$ cat config.mk
export PLATFORM = asap7
export DESIGN_NAME = dm_port_arbiter
export DESIGN_NICKNAME = d
export VERILOG_FILES = /design/src/rtl/dm_port_arbiter_pkg.sv /design/src/rtl/dm_port_arbiter.sv
export SDC_FILE = /design/constraint.sdc
export NUM_CORES = 1
export LEC_CHECK = 0
export BUFFER_PORTS_ARGS = -buffer_cell BUFx3_ASAP7_75t_R
export CAP_MARGIN = 20
export CORE_MARGIN = 1.2
export CORE_UTILIZATION = 39
export CORNER = WC
export CTS_BUF_LIST = BUFx8_ASAP7_75t_R
export DETAILED_ROUTE_END_ITERATION = 6
export GPL_TIMING_DRIVEN = 0
export HOLD_SLACK_MARGIN = 6.0
export PLACE_DENSITY = 0.83
export RECOVER_POWER = 50
export SYNTH_ARGS = -nofsm -noshare
export SYNTH_HDL_FRONTEND = slang
export SYNTH_SLANG_ARGS = --single-unit
$ cat constraint.sdc
# times in ps, capacitances in fF
create_clock -name clk -period 501 [get_ports clk]
set_input_delay 25.05 -clock clk [delete_from_list [all_inputs] [get_ports clk]]
set_output_delay 25.05 -clock clk [all_outputs]
set_load 5 [all_outputs]
$ cat src/rtl/dm_port_arbiter_pkg.sv
// Shared types and constants for the data-memory port arbiter.
package dm_port_arbiter_pkg;

    typedef enum logic {
        S_CPU = 1'b0,
        S_DMA = 1'b1
    } arb_state_e;

    localparam logic [31:0] DMA_PC_TAG = 32'h0;

endpackage

$ cat src/rtl/dm_port_arbiter.sv
// Arbitrates the single data-memory port between the M stage and a DMA/debug
// requester; CPU wins by default, starvation forces a bounded DMA window.
module dm_port_arbiter
    import dm_port_arbiter_pkg::*;
#(
    parameter int unsigned STARVE_LIMIT = 4,
    parameter int unsigned MAX_BURST    = 8
) (
    input  logic        clk,
    input  logic        reset,
    input  logic        cpu_mem_read,
    input  logic        cpu_mem_write,
    input  logic [31:0] cpu_addr,
    input  logic [31:0] cpu_wdata,
    input  logic [31:0] cpu_pc,
    output logic [31:0] cpu_rdata,
    output logic        cpu_stall,
    input  logic        dma_req,
    input  logic        dma_we,
    input  logic [31:0] dma_addr,
    input  logic [31:0] dma_wdata,
    input  logic        dma_last,
    output logic        dma_ack,
    output logic [31:0] dma_rdata,
    output logic        dma_rvalid,
    output logic        dm_read,
    output logic        dm_write,
    output logic [31:0] dm_addr,
    output logic [31:0] dm_wdata,
    output logic [31:0] dm_pc,
    input  logic [31:0] dm_rdata
);

    localparam int unsigned WAIT_W  = $clog2(STARVE_LIMIT + 1);
    localparam int unsigned BURST_W = (MAX_BURST > 1) ? $clog2(MAX_BURST) : 1;

    arb_state_e         state_q, state_d;
    logic [WAIT_W-1:0]  wait_q, wait_d;
    logic [BURST_W-1:0] burst_q, burst_d;
    logic               cpu_acc;
    logic               cpu_grant;
    logic               dma_grant;

    assign cpu_acc = cpu_mem_read | cpu_mem_write;

    // State and counter registers plus the registered DMA read return.
    always_ff @(posedge clk) begin
        if (reset) begin
            state_q    <= S_CPU;
            wait_q     <= '0;
            burst_q    <= '0;
            dma_rvalid <= 1'b0;
            dma_rdata  <= '0;
        end else begin
            state_q    <= state_d;
            wait_q     <= wait_d;
            burst_q    <= burst_d;
            dma_rvalid <= dma_grant & ~dma_we;
            if (dma_grant && !dma_we) begin
                dma_rdata <= dm_rdata;
            end
        end
    end

    // Grant decision, starvation tracking and window exit.
    always_comb begin
        state_d   = state_q;
        wait_d    = wait_q;
        burst_d   = burst_q;
        cpu_grant = 1'b0;
        dma_grant = 1'b0;
        cpu_stall = 1'b0;
        if (!reset) begin
            if (state_q == S_CPU) begin
                if (cpu_acc) begin
                    cpu_grant = 1'b1;
                    if (dma_req) begin
                        wait_d = wait_q + WAIT_W'(1);
                        if ((32'(wait_q) + 32'd1) == STARVE_LIMIT) begin
                            state_d = S_DMA;
                        end
                    end else begin
                        wait_d = '0;
                    end
                end else begin
                    dma_grant = dma_req;
                    wait_d    = '0;
                end
            end else begin
                cpu_stall = cpu_acc;
                dma_grant = dma_req;
                if (dma_req) begin
                    burst_d = burst_q + BURST_W'(1);
                end
                // A dropped request ends the window just like dma_last does.
                if (!dma_req || dma_last || (32'(burst_q) == (MAX_BURST - 1))) begin
                    state_d = S_CPU;
                    burst_d = '0;
                    wait_d  = '0;
                end
            end
        end
    end

    // Memory port mux driven by whichever side holds the grant.
    always_comb begin
        dm_read   = 1'b0;
        dm_write  = 1'b0;
        dm_addr   = '0;
        dm_wdata  = '0;
        dm_pc     = '0;
        cpu_rdata = '0;
        dma_ack   = dma_grant;
        if (cpu_grant) begin
            dm_write  = cpu_mem_write;
            dm_read   = cpu_mem_read & ~cpu_mem_write;
            dm_addr   = cpu_addr;
            dm_wdata  = cpu_wdata;
            dm_pc     = cpu_pc;
            cpu_rdata = dm_rdata;
        end else if (dma_grant) begin
            dm_write = dma_we;
            dm_read  = ~dma_we;
            dm_addr  = dma_addr;
            dm_wdata = dma_wdata;
            dm_pc    = DMA_PC_TAG;
        end
    end

endmodule

==> flow_metrics.py, run 1 <==
metrics = {
    "run_status": {
        "status": "finished clean",
    },
    "setup_path": {
        "start_kind": "flop",
        "slowest_delay_ps": 83,
        "reg2reg_to": "dma_rdata[26]$_SDFFE_PP0P_",
        "critPathKind": "reg -> out",
        "worstPathRequired_ps": 476,
        "crit_chain": "OA21x2, NOR3x1, BUFx3, BUFx2, AO32x1, BUFx2, BUFx3",
        "cp-end-kind": "output port",
        "worst-path-max-fanout": 10,
        "worstPathArrival_ps": 446,
        "worstReg2RegStart": "state_q$_SDFF_PP0_",
        "reg2reg_depth": 5,
        "worst-r2r-setup-slack_ps": 89,
        "slowest_stage": "DFFHQNx1",
    },
    "grt": {
        "grt_use_total_pct": 14.4,
        "grt_max_degree": 12,
        "grt_pass1_wl_um": 3090,
        "grt_overflow_total": 0,
        "grt_pass1_vias": 5897,
    },
    "drt": {
        "m3_length_um": 941,
        "viasPerCell": 6.82,
        "wirelength_m2_um": 574,
        "vias": 6135,
        "drt_iter0_drc": 113,
        "first_pass_iters": 4,
        "drcViolationCount": 0,
        "wirelength_um": 2160,
        "antenna_left": 0,
        "wl_m4_um": 433,
        "wire_per_inst_um": 2.40,
    },
    "sta": {
        "setup_viol": 0,
        "finalCritPeriodShare_pct": 94.1,
        "fmax_mhz": 2120,
        "slew_headroom_pct": 66.9,
        "fin_ws_ps": 29.6,
        "worst_slew_pin_slew_ps": 106,
        "period_needed_ps": 471,
        "rsz0062_at_grt": "no",
        "hold_viol_final": 0,
        "tns_ps": 0,
        "slew_violations": 0,
        "skew_ps": 3.00,
    },
    "synthesis": {
        "ys_ff_latch": 40,
        "synth_cells": 418,
        "syn_nets": 617,
        "synth_area_per_cell_um2": 0.107,
        "yosysSeqAreaShare_pct": 26.2,
        "ys_warn_count": 1,
        "synth.distinct_cells": 22,
        "syn_area_um2": 44.5,
    },
    "run": {
        "cap_violations": 0,
    },
    "layout": {
        "fin_util_pct": 72.2,
        "fin_nets": 1020,
        "design_area_um2": 80.9,
        "final_cells": 899,
        "layout_commonest_cell": "BUFx3",
        "fillCellCount": 656,
        "final_cell_mix": "BUFx3, BUFx2, AND3x1",
        "drive_above_1_share_pct": 67.1,
        "syn2layout_area_growth_pct": 81.7,
        "antennaDiodeCount": 0,
    },
    "die": {
        "die_height_um": 13.1,
        "ios": 364,
        "rows": 39,
        "die_x_um": 13.1,
        "dieArea_um2": 171,
        "start_util_pct": 39.7,
        "core_area_um2": 112,
    },
    "cts": {
        "worstSkewPairLatency_ps": 67,
        "cts_tree": "built",
        "cts_root_buffer": "BUFx8",
        "cts_resized": 0,
        "clock-sinks": 40,
        "cts.clk_slew.worst_paths_ps": 23,
        "clock_path_buffers": 2,
        "cts_htree_levels": 2,
        "cts_buffers": 5,
    },
    "placed_design": {
        "placedCellCount": 858,
        "place.gp.congestion": 0.611,
        "hpwl_um": 1800,
        "portBuffers": 362,
        "pre_cts_slack_ps": 72.3,
        "place_area_um2": 78.5,
    },
    "pwr": {
        "clock_power_share_pct": 20.2,
        "intPower_uw": 168,
        "power.net_switching_uw": 84.7,
        "vdd_ir_drop_max_uv": 1410,
        "power_density_mw_per_mm2": 3140,
        "leakage_nw": 1260,
        "sw_frac_of_total_pct": 33.4,
        "p_seq_share_pct": 30.6,
        "combPwrFrac_pct": 49.3,
    },
    "min_path": {
        "hold_class": "in -> reg",
        "hold_depth": 4,
        "min_delay_worst_endpoint": "burst_q[1]$_SDFFE_PP0P_",
        "worstHoldStart": "dma_last",
    },
}
==> worst max path at each step <==
stage | startpoint | to | slack [ps]
2_1_floorplan | state_q$_SDFF_PP0_ | dm_write | 121
3_3_place_gp | state_q$_SDFF_PP0_ | dm_wdata[29] | 79
3_5_place_dp | state_q$_SDFF_PP0_ | dm_wdata[29] | 72
4_1_cts | state_q$_SDFF_PP0_ | dm_wdata[29] | 30
5_1_grt | state_q$_SDFF_PP0_ | dm_addr[17] | 14
6_report | state_q$_SDFF_PP0_ | dm_addr[17] | 30
==> layer usage <==
metal	GRT usage, %	share of wire, %
M7	0	0
M6	0	0
M5	6.95	9.7
M4	10.2	20
M3	28.5	44
M2	25.1	27
==> timing repair <==
action	4_1_cts	5_1_grt
endpoints found under the hold margin	36	0
endpoints found under the setup margin	29	0
hold buffers	33	0
setup buffers	1	0
==> registers in the layout, indices dropped and copies added, names as in the netlist <==
signal	flops
dma_rdata	32
burst_q	3
wait_q	3
dma_rvalid	1
state_q	1
==> Yosys cell counts <==
master    number  area share, %
OA21x2         4           0.92
NOR3x1         2           0.72
OR4x2          1           0.26
INVx1         40            3.9
BUFx2        104             17
OAI22x1        1           0.33
BUFx6f         4            1.3
AND2x2         2           0.39
INVx3          1           0.16
AO32x1        65             17
NOR2x1         2           0.39
NAND2x1        4           0.79
AO21x2        29            6.6
OR3x1          2           0.39
AO21x1         5           0.98
OA211x2        2           0.52
OAI21x1        1           0.26
DFFHQNx1      40             26
AOI21x1        3           0.79
AND3x1        98             19
OR4x1          4           0.92
BUFx3          4           0.79
==> power by group through the flow <==
stage	clock network, mW	logic (mW)	registers (mW)
4_1_cts	0.0515	0.127	0.0776
2_1_floorplan	0	0.0650	0.0800
6_report	0.0512	0.125	0.0775
3_5_place_dp	0	0.123	0.0801
3_3_place_gp	0	0.122	0.0800
5_1_grt	0.0538	0.129	0.0776
==> worst max-delay path, delay by kind of cell (launching register included) <==
kind                   cells  cell delay (ps)
AO/OA/AOI/OAI              2              101
AND/OR/NAND/NOR            1               35
buffers and inverters      4              158
flip-flops                 1               83
==> metrics by stage <==
| step | power (mW) | hold slack [ps] |
|---|---|---|
| global placement | 0.202 | 63.1 |
| floorplan | 0.145 | 37.8 |
| detailed placement | 0.203 | 64.2 |
| finish | 0.254 | 16.9 |
| CTS | 0.256 | 15.0 |
| global route | 0.260 | 15.7 |
==> logic make-up after synthesis <==
logic type | synth area share (%)
AOI/OAI and AO/OA | 27.5
buffers and inverters | 23.2
DFF | 26.2
and+or+nand+nor | 23.1
==> cell type report <==
cell class                 instances  area, um2  share of cell area (%)
timing repair buffer             396       33.3                    41.1
multi-input combinational        225       22.5                    27.8
sequential                        40       11.7                    14.4
buffer                           112       8.41                    10.4
tap                               78       2.27                    2.81
inverter                          41       1.79                    2.22
clock buffer                       5      0.875                    1.08
clock inverter                     2      0.102                   0.126
(Power assumes the default switching activity.)
==> run 2: changes to the inputs <==
--- a/config.mk
+++ b/config.mk
@@ -5,10 +5,11 @@
 export SDC_FILE = /design/constraint.sdc
 export NUM_CORES = 1
 export LEC_CHECK = 0
+export ABC_AREA = 1
 export BUFFER_PORTS_ARGS = -buffer_cell BUFx3_ASAP7_75t_R
 export CAP_MARGIN = 20
 export CORE_MARGIN = 1.2
-export CORE_UTILIZATION = 39
+export CORE_UTILIZATION = 40
 export CORNER = WC
 export CTS_BUF_LIST = BUFx8_ASAP7_75t_R
 export DETAILED_ROUTE_END_ITERATION = 6
==> flow_metrics.py, run 2 <==
metrics = {
    "layout": {
        "largest_reg_flops": 32,
        "design_area_um2": 83.8,
        "regMostFlops": "dma_rdata",
        "antennaDiodeCount": 0,
        "largestRegisters": "dma_rdata: 32 flops, burst_q: 3 flops, wait_q: 3 flops",
        "final_cell_mix": "BUFx3, BUFx2, AND2x2",
        "drive_above_1_share_pct": 77.9,
        "fin_nets": 981,
        "fin_util_pct": 73.3,
        "layout_commonest_cell": "BUFx3",
        "syn2layout_area_growth_pct": 75.9,
    },
    "placed_design": {
        "place.gp.congestion": 0.571,
        "place_area_um2": 81.6,
        "hpwl_um": 1710,
        "portBuffers": 362,
    },
    "pwr": {
        "power_density_mw_per_mm2": 3130,
        "vdd_ir_drop_max_uv": 1820,
        "power_uw": 262,
        "leakage_nw": 1330,
    },
    "cts": {
        "worstSkewPairLatency_ps": 68,
        "cts_tree": "built",
        "cts_setup_buffers": 0,
        "clock_path_buffers": 2,
        "cts_htree_levels": 2,
        "cts_buffers": 5,
        "cts.clk_slew.worst_paths_ps": 24,
        "cts_resized": 0,
        "clock-sinks": 40,
        "cts_root_buffer": "BUFx8",
    },
    "sta": {
        "slew_headroom_pct": 67.6,
        "hold_viol_final": 0,
        "fmax_mhz": 2080,
        "skew_ps": 3.44,
        "tns_ps": 0,
        "period_needed_ps": 481,
        "slew_violations": 0,
        "setup_viol": 0,
        "rsz0062_at_grt": "no",
        "finalCritPeriodShare_pct": 95.9,
        "worst_slew_pin_slew_ps": 104,
    },
    "synthesis": {
        "syn_nets": 578,
        "synth_area_per_cell_um2": 0.126,
        "synth-main-ff-cell": "DFFHQNx1",
        "yosysSeqAreaShare_pct": 24.5,
        "synthTopCellsByArea": "DFFHQNx1, AND2x2, AO22x2",
        "ys_ff_latch": 40,
        "yosysMostFrequentCell": "AND2x2",
        "synth.distinct_cells": 23,
        "synth_top_area_share_pct": 24.5,
        "synth_cells": 379,
        "yosysTopAreaCell": "DFFHQNx1",
        "postSynth.asyncResetShare_pct": 0,
        "syn_area_um2": 47.6,
        "ys_warn_count": 1,
        "ys_top_cells_by_count": "AND2x2, INVx1, DFFHQNx1",
    },
    "drt": {
        "viasPerCell": 6.08,
        "wirelength_um": 1920,
        "antenna_left": 0,
        "drt_iter0_drc": 54,
        "vias": 5233,
        "drcViolationCount": 0,
        "first_pass_iters": 4,
        "wire_per_inst_um": 2.23,
    },
    "setup_path": {
        "cp-end-kind": "output port",
        "crit_path_start": "state_q$_SDFF_PP0_",
        "critPathKind": "reg -> out",
        "start_kind": "flop",
        "worstReg2RegStart": "state_q$_SDFF_PP0_",
        "worst-path-max-fanout": 10,
        "worst-r2r-setup-slack_ps": 90,
        "worstPathRequired_ps": 476,
        "reg2reg_to": "dma_rdata[12]$_SDFFE_PP0P_",
        "reg2reg_depth": 6,
        "worstPathArrival_ps": 455,
    },
    "die": {
        "die_height_um": 13.3,
        "die_x_um": 13.3,
        "start_util_pct": 41.7,
        "ios": 364,
        "dieArea_um2": 177,
        "rows": 39,
        "core_area_um2": 114,
    },
    "grt": {
        "m2_usage_pct": 22.4,
        "use_m3_pct": 24.5,
        "grt_overflow_total": 0,
        "grt_max_degree": 14,
        "top_usage_layer": "M3",
        "grt_pass1_wl_um": 2850,
        "grt_pass1_vias": 5227,
        "m4_usage_pct": 8.56,
        "grt_use_total_pct": 12.6,
    },
    "run_status": {
        "status": "finished clean",
    },
    "run": {
        "cap_violations": 0,
    },
    "min_path": {
        "worstHoldStart": "dm_rdata[5]",
        "min_delay_worst_endpoint": "dma_rdata[5]$_SDFFE_PP0P_",
        "hold_class": "in -> reg",
        "hold_depth": 4,
    },
}
[run 2: cell types whose count changed after synthesis, moves of 29 or more]
cell / delta
AO32x1: -65
AND2x2: +85
AO21x2: -29
AO22x2: +39
AND3x1: -95
NOR2x2: +30
OAI21x1: +34
BUFx2: -89
[run 2: routing by layer]
layer  vias up  wire, um  share of wire [%]
M6           0         0                  0
M3         487       835                 43
M2        2471       584                 30
M1        2049         -                  -
M5           2       205                 11
M4         224       299                 16
M7           -         0                  0
[run 2: cell type report]
class	instances	area, um2
buffer	33	3.15
clock inverter	2	0.175
inverter	46	2.04
timing repair buffer	396	33.3
multi-input combinational	260	30.1
fill	646	30.5
clock buffer	6	1.05
sequential	40	11.7
tap	78	2.27
[run 2: how the worst max path moves through the flow]
| stage | endpoint | cells after the start |
|---|---|---|
| after floorplan | cpu_rdata[0] | 5 |
| after global placement | cpu_rdata[1] | 6 |
| after detailed placement | cpu_rdata[2] | 6 |
| after CTS | cpu_rdata[2] | 6 |
| after global routing | cpu_rdata[2] | 6 |
| final | dm_addr[14] | 6 |
[run 2: cell families after synthesis]
kind of cell	after synthesis	share of synthesized area, %
and+or+nand+nor	146	32.3
DFF	40	24.5
AOI/OAI and AO/OA	113	30.5
buffers and inverters	79	12.3
xor gates and xnor gates	1	0.337
[run 2: where the power goes]
group / internal [mW] / switching [mW] / leakage (nW)
combinational: 0.0628 / 0.0601 / 1200
clock: 0.0335 / 0.0264 / 22.6
sequential: 0.0768 / 0.000950 / 102
[run 2: critical path: stages (launching register included)]
cell	delay, ps
DFFHQNx1	108
OAI21x1	51
AND2x2	48
BUFx2	50
BUFx4f	47
AO22x2	43
BUFx3	37
[run 2: what timing repair did]
item                                    4_1_cts  5_1_grt
hold buffers                                 34        0
endpoints found under the setup margin        0        0
endpoints found under the hold margin        36        0
[run 2: through the flow]
step	instances	worst slack [ps]	hold WS (ps)
detailed placement	819	99.8	46.0
CTS	861	21.5	15.2
floorplan	379	160	35.1
global placement	819	103	45.5
finish	861	20.5	16.5
global route	861	6.00	16.8
==> run 3: changes to the inputs <==
--- a/config.mk
+++ b/config.mk
@@ -17,6 +17,7 @@
 export HOLD_SLACK_MARGIN = 6.0
 export PLACE_DENSITY = 0.83
 export RECOVER_POWER = 50
+export REMOVE_ABC_BUFFERS = 1
 export SYNTH_ARGS = -nofsm -noshare
 export SYNTH_HDL_FRONTEND = slang
 export SYNTH_SLANG_ARGS = --single-unit
==> flow_metrics.py, run 3 (same netlist as run 2, synthesis figures left out) <==
metrics = {
    "placed_design": {
        "place.gp.congestion": 0.561,
        "portBuffers": 363,
        "pre_cts_slack_ps": 3.09,
        "place_area_um2": 80.8,
        "hpwl_um": 1840,
    },
    "run": {
        "cap_violations": 0,
    },
    "setup_path": {
        "start_kind": "flop",
        "crit_chain": "OAI21x1, NOR2x1, BUFx6f, BUFx6f, BUFx6f, BUFx6f, AO22x1, BUFx3",
        "slowest_stage": "DFFHQNx1",
        "critical-path-top-delay-family": "buffers and inverters",
        "worstPathRequired_ps": 476,
        "critPathKind": "reg -> out",
        "cp-end-kind": "output port",
        "slowest_delay_ps": 89,
        "worst-path-max-fanout": 29,
        "critPathBufInv": 5,
        "worstPathArrival_ps": 464,
        "cpMostUsedCell": "BUFx6f",
    },
    "grt": {
        "grt_pass1_vias": 5250,
        "grt_pass1_wl_um": 3000,
        "grt_use_total_pct": 13.6,
        "grt_max_degree": 67,
        "grt_overflow_total": 0,
    },
    "cts": {
        "cts_resized": 0,
        "cts_tree": "built",
        "cts_root_buffer": "BUFx8",
        "worstSkewPairLatency_ps": 67,
        "cts_buffers": 5,
        "cts_htree_levels": 2,
        "clock-sinks": 40,
        "cts.clk_slew.worst_paths_ps": 22,
        "clock_path_buffers": 2,
    },
    "sta": {
        "fin_ws_ps": 12.4,
        "period_needed_ps": 489,
        "fmax_mhz": 2050,
        "setup_viol": 0,
        "hold_viol_final": 0,
        "rsz0062_at_grt": "no",
        "slew_violations": 0,
        "slew_headroom_pct": 63.8,
        "finalCritPeriodShare_pct": 97.5,
        "skew_ps": 2.84,
        "worst_slew_pin_slew_ps": 116,
    },
    "die": {
        "start_util_pct": 41.7,
        "ios": 364,
        "dieArea_um2": 177,
        "die_x_um": 13.3,
        "core_area_um2": 114,
        "die_height_um": 13.3,
        "rows": 39,
    },
    "min_path": {
        "hold_class": "in -> reg",
    },
    "pwr": {
        "sw_frac_of_total_pct": 32.4,
        "clock_power_share_pct": 23.0,
        "p_seq_share_pct": 29.5,
        "power_density_mw_per_mm2": 3160,
        "power.net_switching_uw": 85.7,
        "combPwrFrac_pct": 47.5,
        "intPower_uw": 177,
        "leakage_nw": 1330,
        "vdd_ir_drop_max_uv": 2230,
    },
    "drt": {
        "drt_iter0_drc": 81,
        "drcViolationCount": 0,
        "antenna_left": 0,
        "wire_per_inst_um": 2.43,
        "m3_length_um": 837,
        "wirelength_um": 2070,
        "wl_m4_um": 361,
        "top_layer": "M5",
        "first_pass_iters": 3,
        "vias": 5314,
        "wirelength_m2_um": 607,
        "viasPerCell": 6.24,
    },
    "layout": {
        "layout_commonest_cell": "BUFx3",
        "regMostFlops": "dma_rdata",
        "fillCellCount": 635,
        "design_area_um2": 83.7,
        "antennaDiodeCount": 0,
        "largest_reg_flops": 32,
        "final_cell_mix": "BUFx3, BUFx2, AND2x2",
        "largestRegisters": "dma_rdata: 32 flops, burst_q: 3 flops, wait_q: 3 flops",
        "fin_util_pct": 73.2,
        "seqCellArea_um2": 11.7,
        "fin_nets": 972,
        "drive_above_1_share_pct": 77.4,
        "syn2layout_area_growth_pct": 75.7,
        "multiInputGateArea_um2": 30.1,
    },
    "run_status": {
        "status": "finished clean",
    },
}
-- run 3: cell types whose count changed in the layout (fill, tap and decap cells not counted) --
cell / delta
BUFx3: -10
BUFx6f: +6
BUFx2: -4
BUFx4f: -3
AO22x1: +2
AO22x2: -2
BUFx12: +1
BUFx16f: +1
BUFx8: +1
INVx2: -1
INVx5: -1
-- run 3: tightest hold or removal path: cells and delay by family --
family,cells,cell delay [ps]
compound gates,1,16
buf+inv,2,54
-- run 3: path summary, 6_finish.rpt --
path / start / end / slack, ps / cells after the start
max: state_q$_SDFF_PP0_ / dm_wdata[9] / 12 / 8
min: reset / state_q$_SDFF_PP0_ / 9 / 3
max reg2reg: state_q$_SDFF_PP0_ / dma_rdata[28]$_SDFFE_PP0P_ / 23 / 8
min reg2reg: burst_q[2]$_SDFFE_PP0P_ / burst_q[2]$_SDFFE_PP0P_ / 102 / 2
-- run 3: final cells by class --
class,instances,share of cell area (%)
tap,78,2.72
sequential,40,13.9
multi-input combinational,260,35.9
clock buffer,7,1.46
inverter,46,2.46
timing repair buffer,420,43.5
-- run 3: power groups by stage --
stage / clock network, mW / registers, mW / logic (mW)
floorplan: 0 / 0.0803 / 0.0661
global placement: 0 / 0.0804 / 0.126
detailed placement: 0 / 0.0805 / 0.124
CTS: 0.0613 / 0.0780 / 0.128
global route: 0.0638 / 0.0780 / 0.130
finish: 0.0608 / 0.0779 / 0.126
-- run 3: repair_timing --
action / 4_1_cts / 5_1_grt
hold buffers: 33 / 0
hold endpoints to repair: 35 / 0
setup endpoints to repair: 77 / 0
setup buffers: 5 / 0
-- run 3: stage by stage --
stage	setup TNS [ps]	total power [mW]	hold WS, ps	cells
floorplan	-35671	0.146	16.4	346
global placement	-56463	0.206	56.5	787
detailed placement	0	0.205	59.5	805
CTS	0	0.268	9.56	849
global route	0	0.271	9.59	851
finish	0	0.264	8.75	851
-- run 3: routing by layer --
metal / up-vias / track usage [%]
M3: 513 / 24.4
M1: 2030 / -
M6: 0 / 0
M5: 0 / 8.94
M2: 2564 / 23.5
M4: 207 / 10.6
M7: - / 0
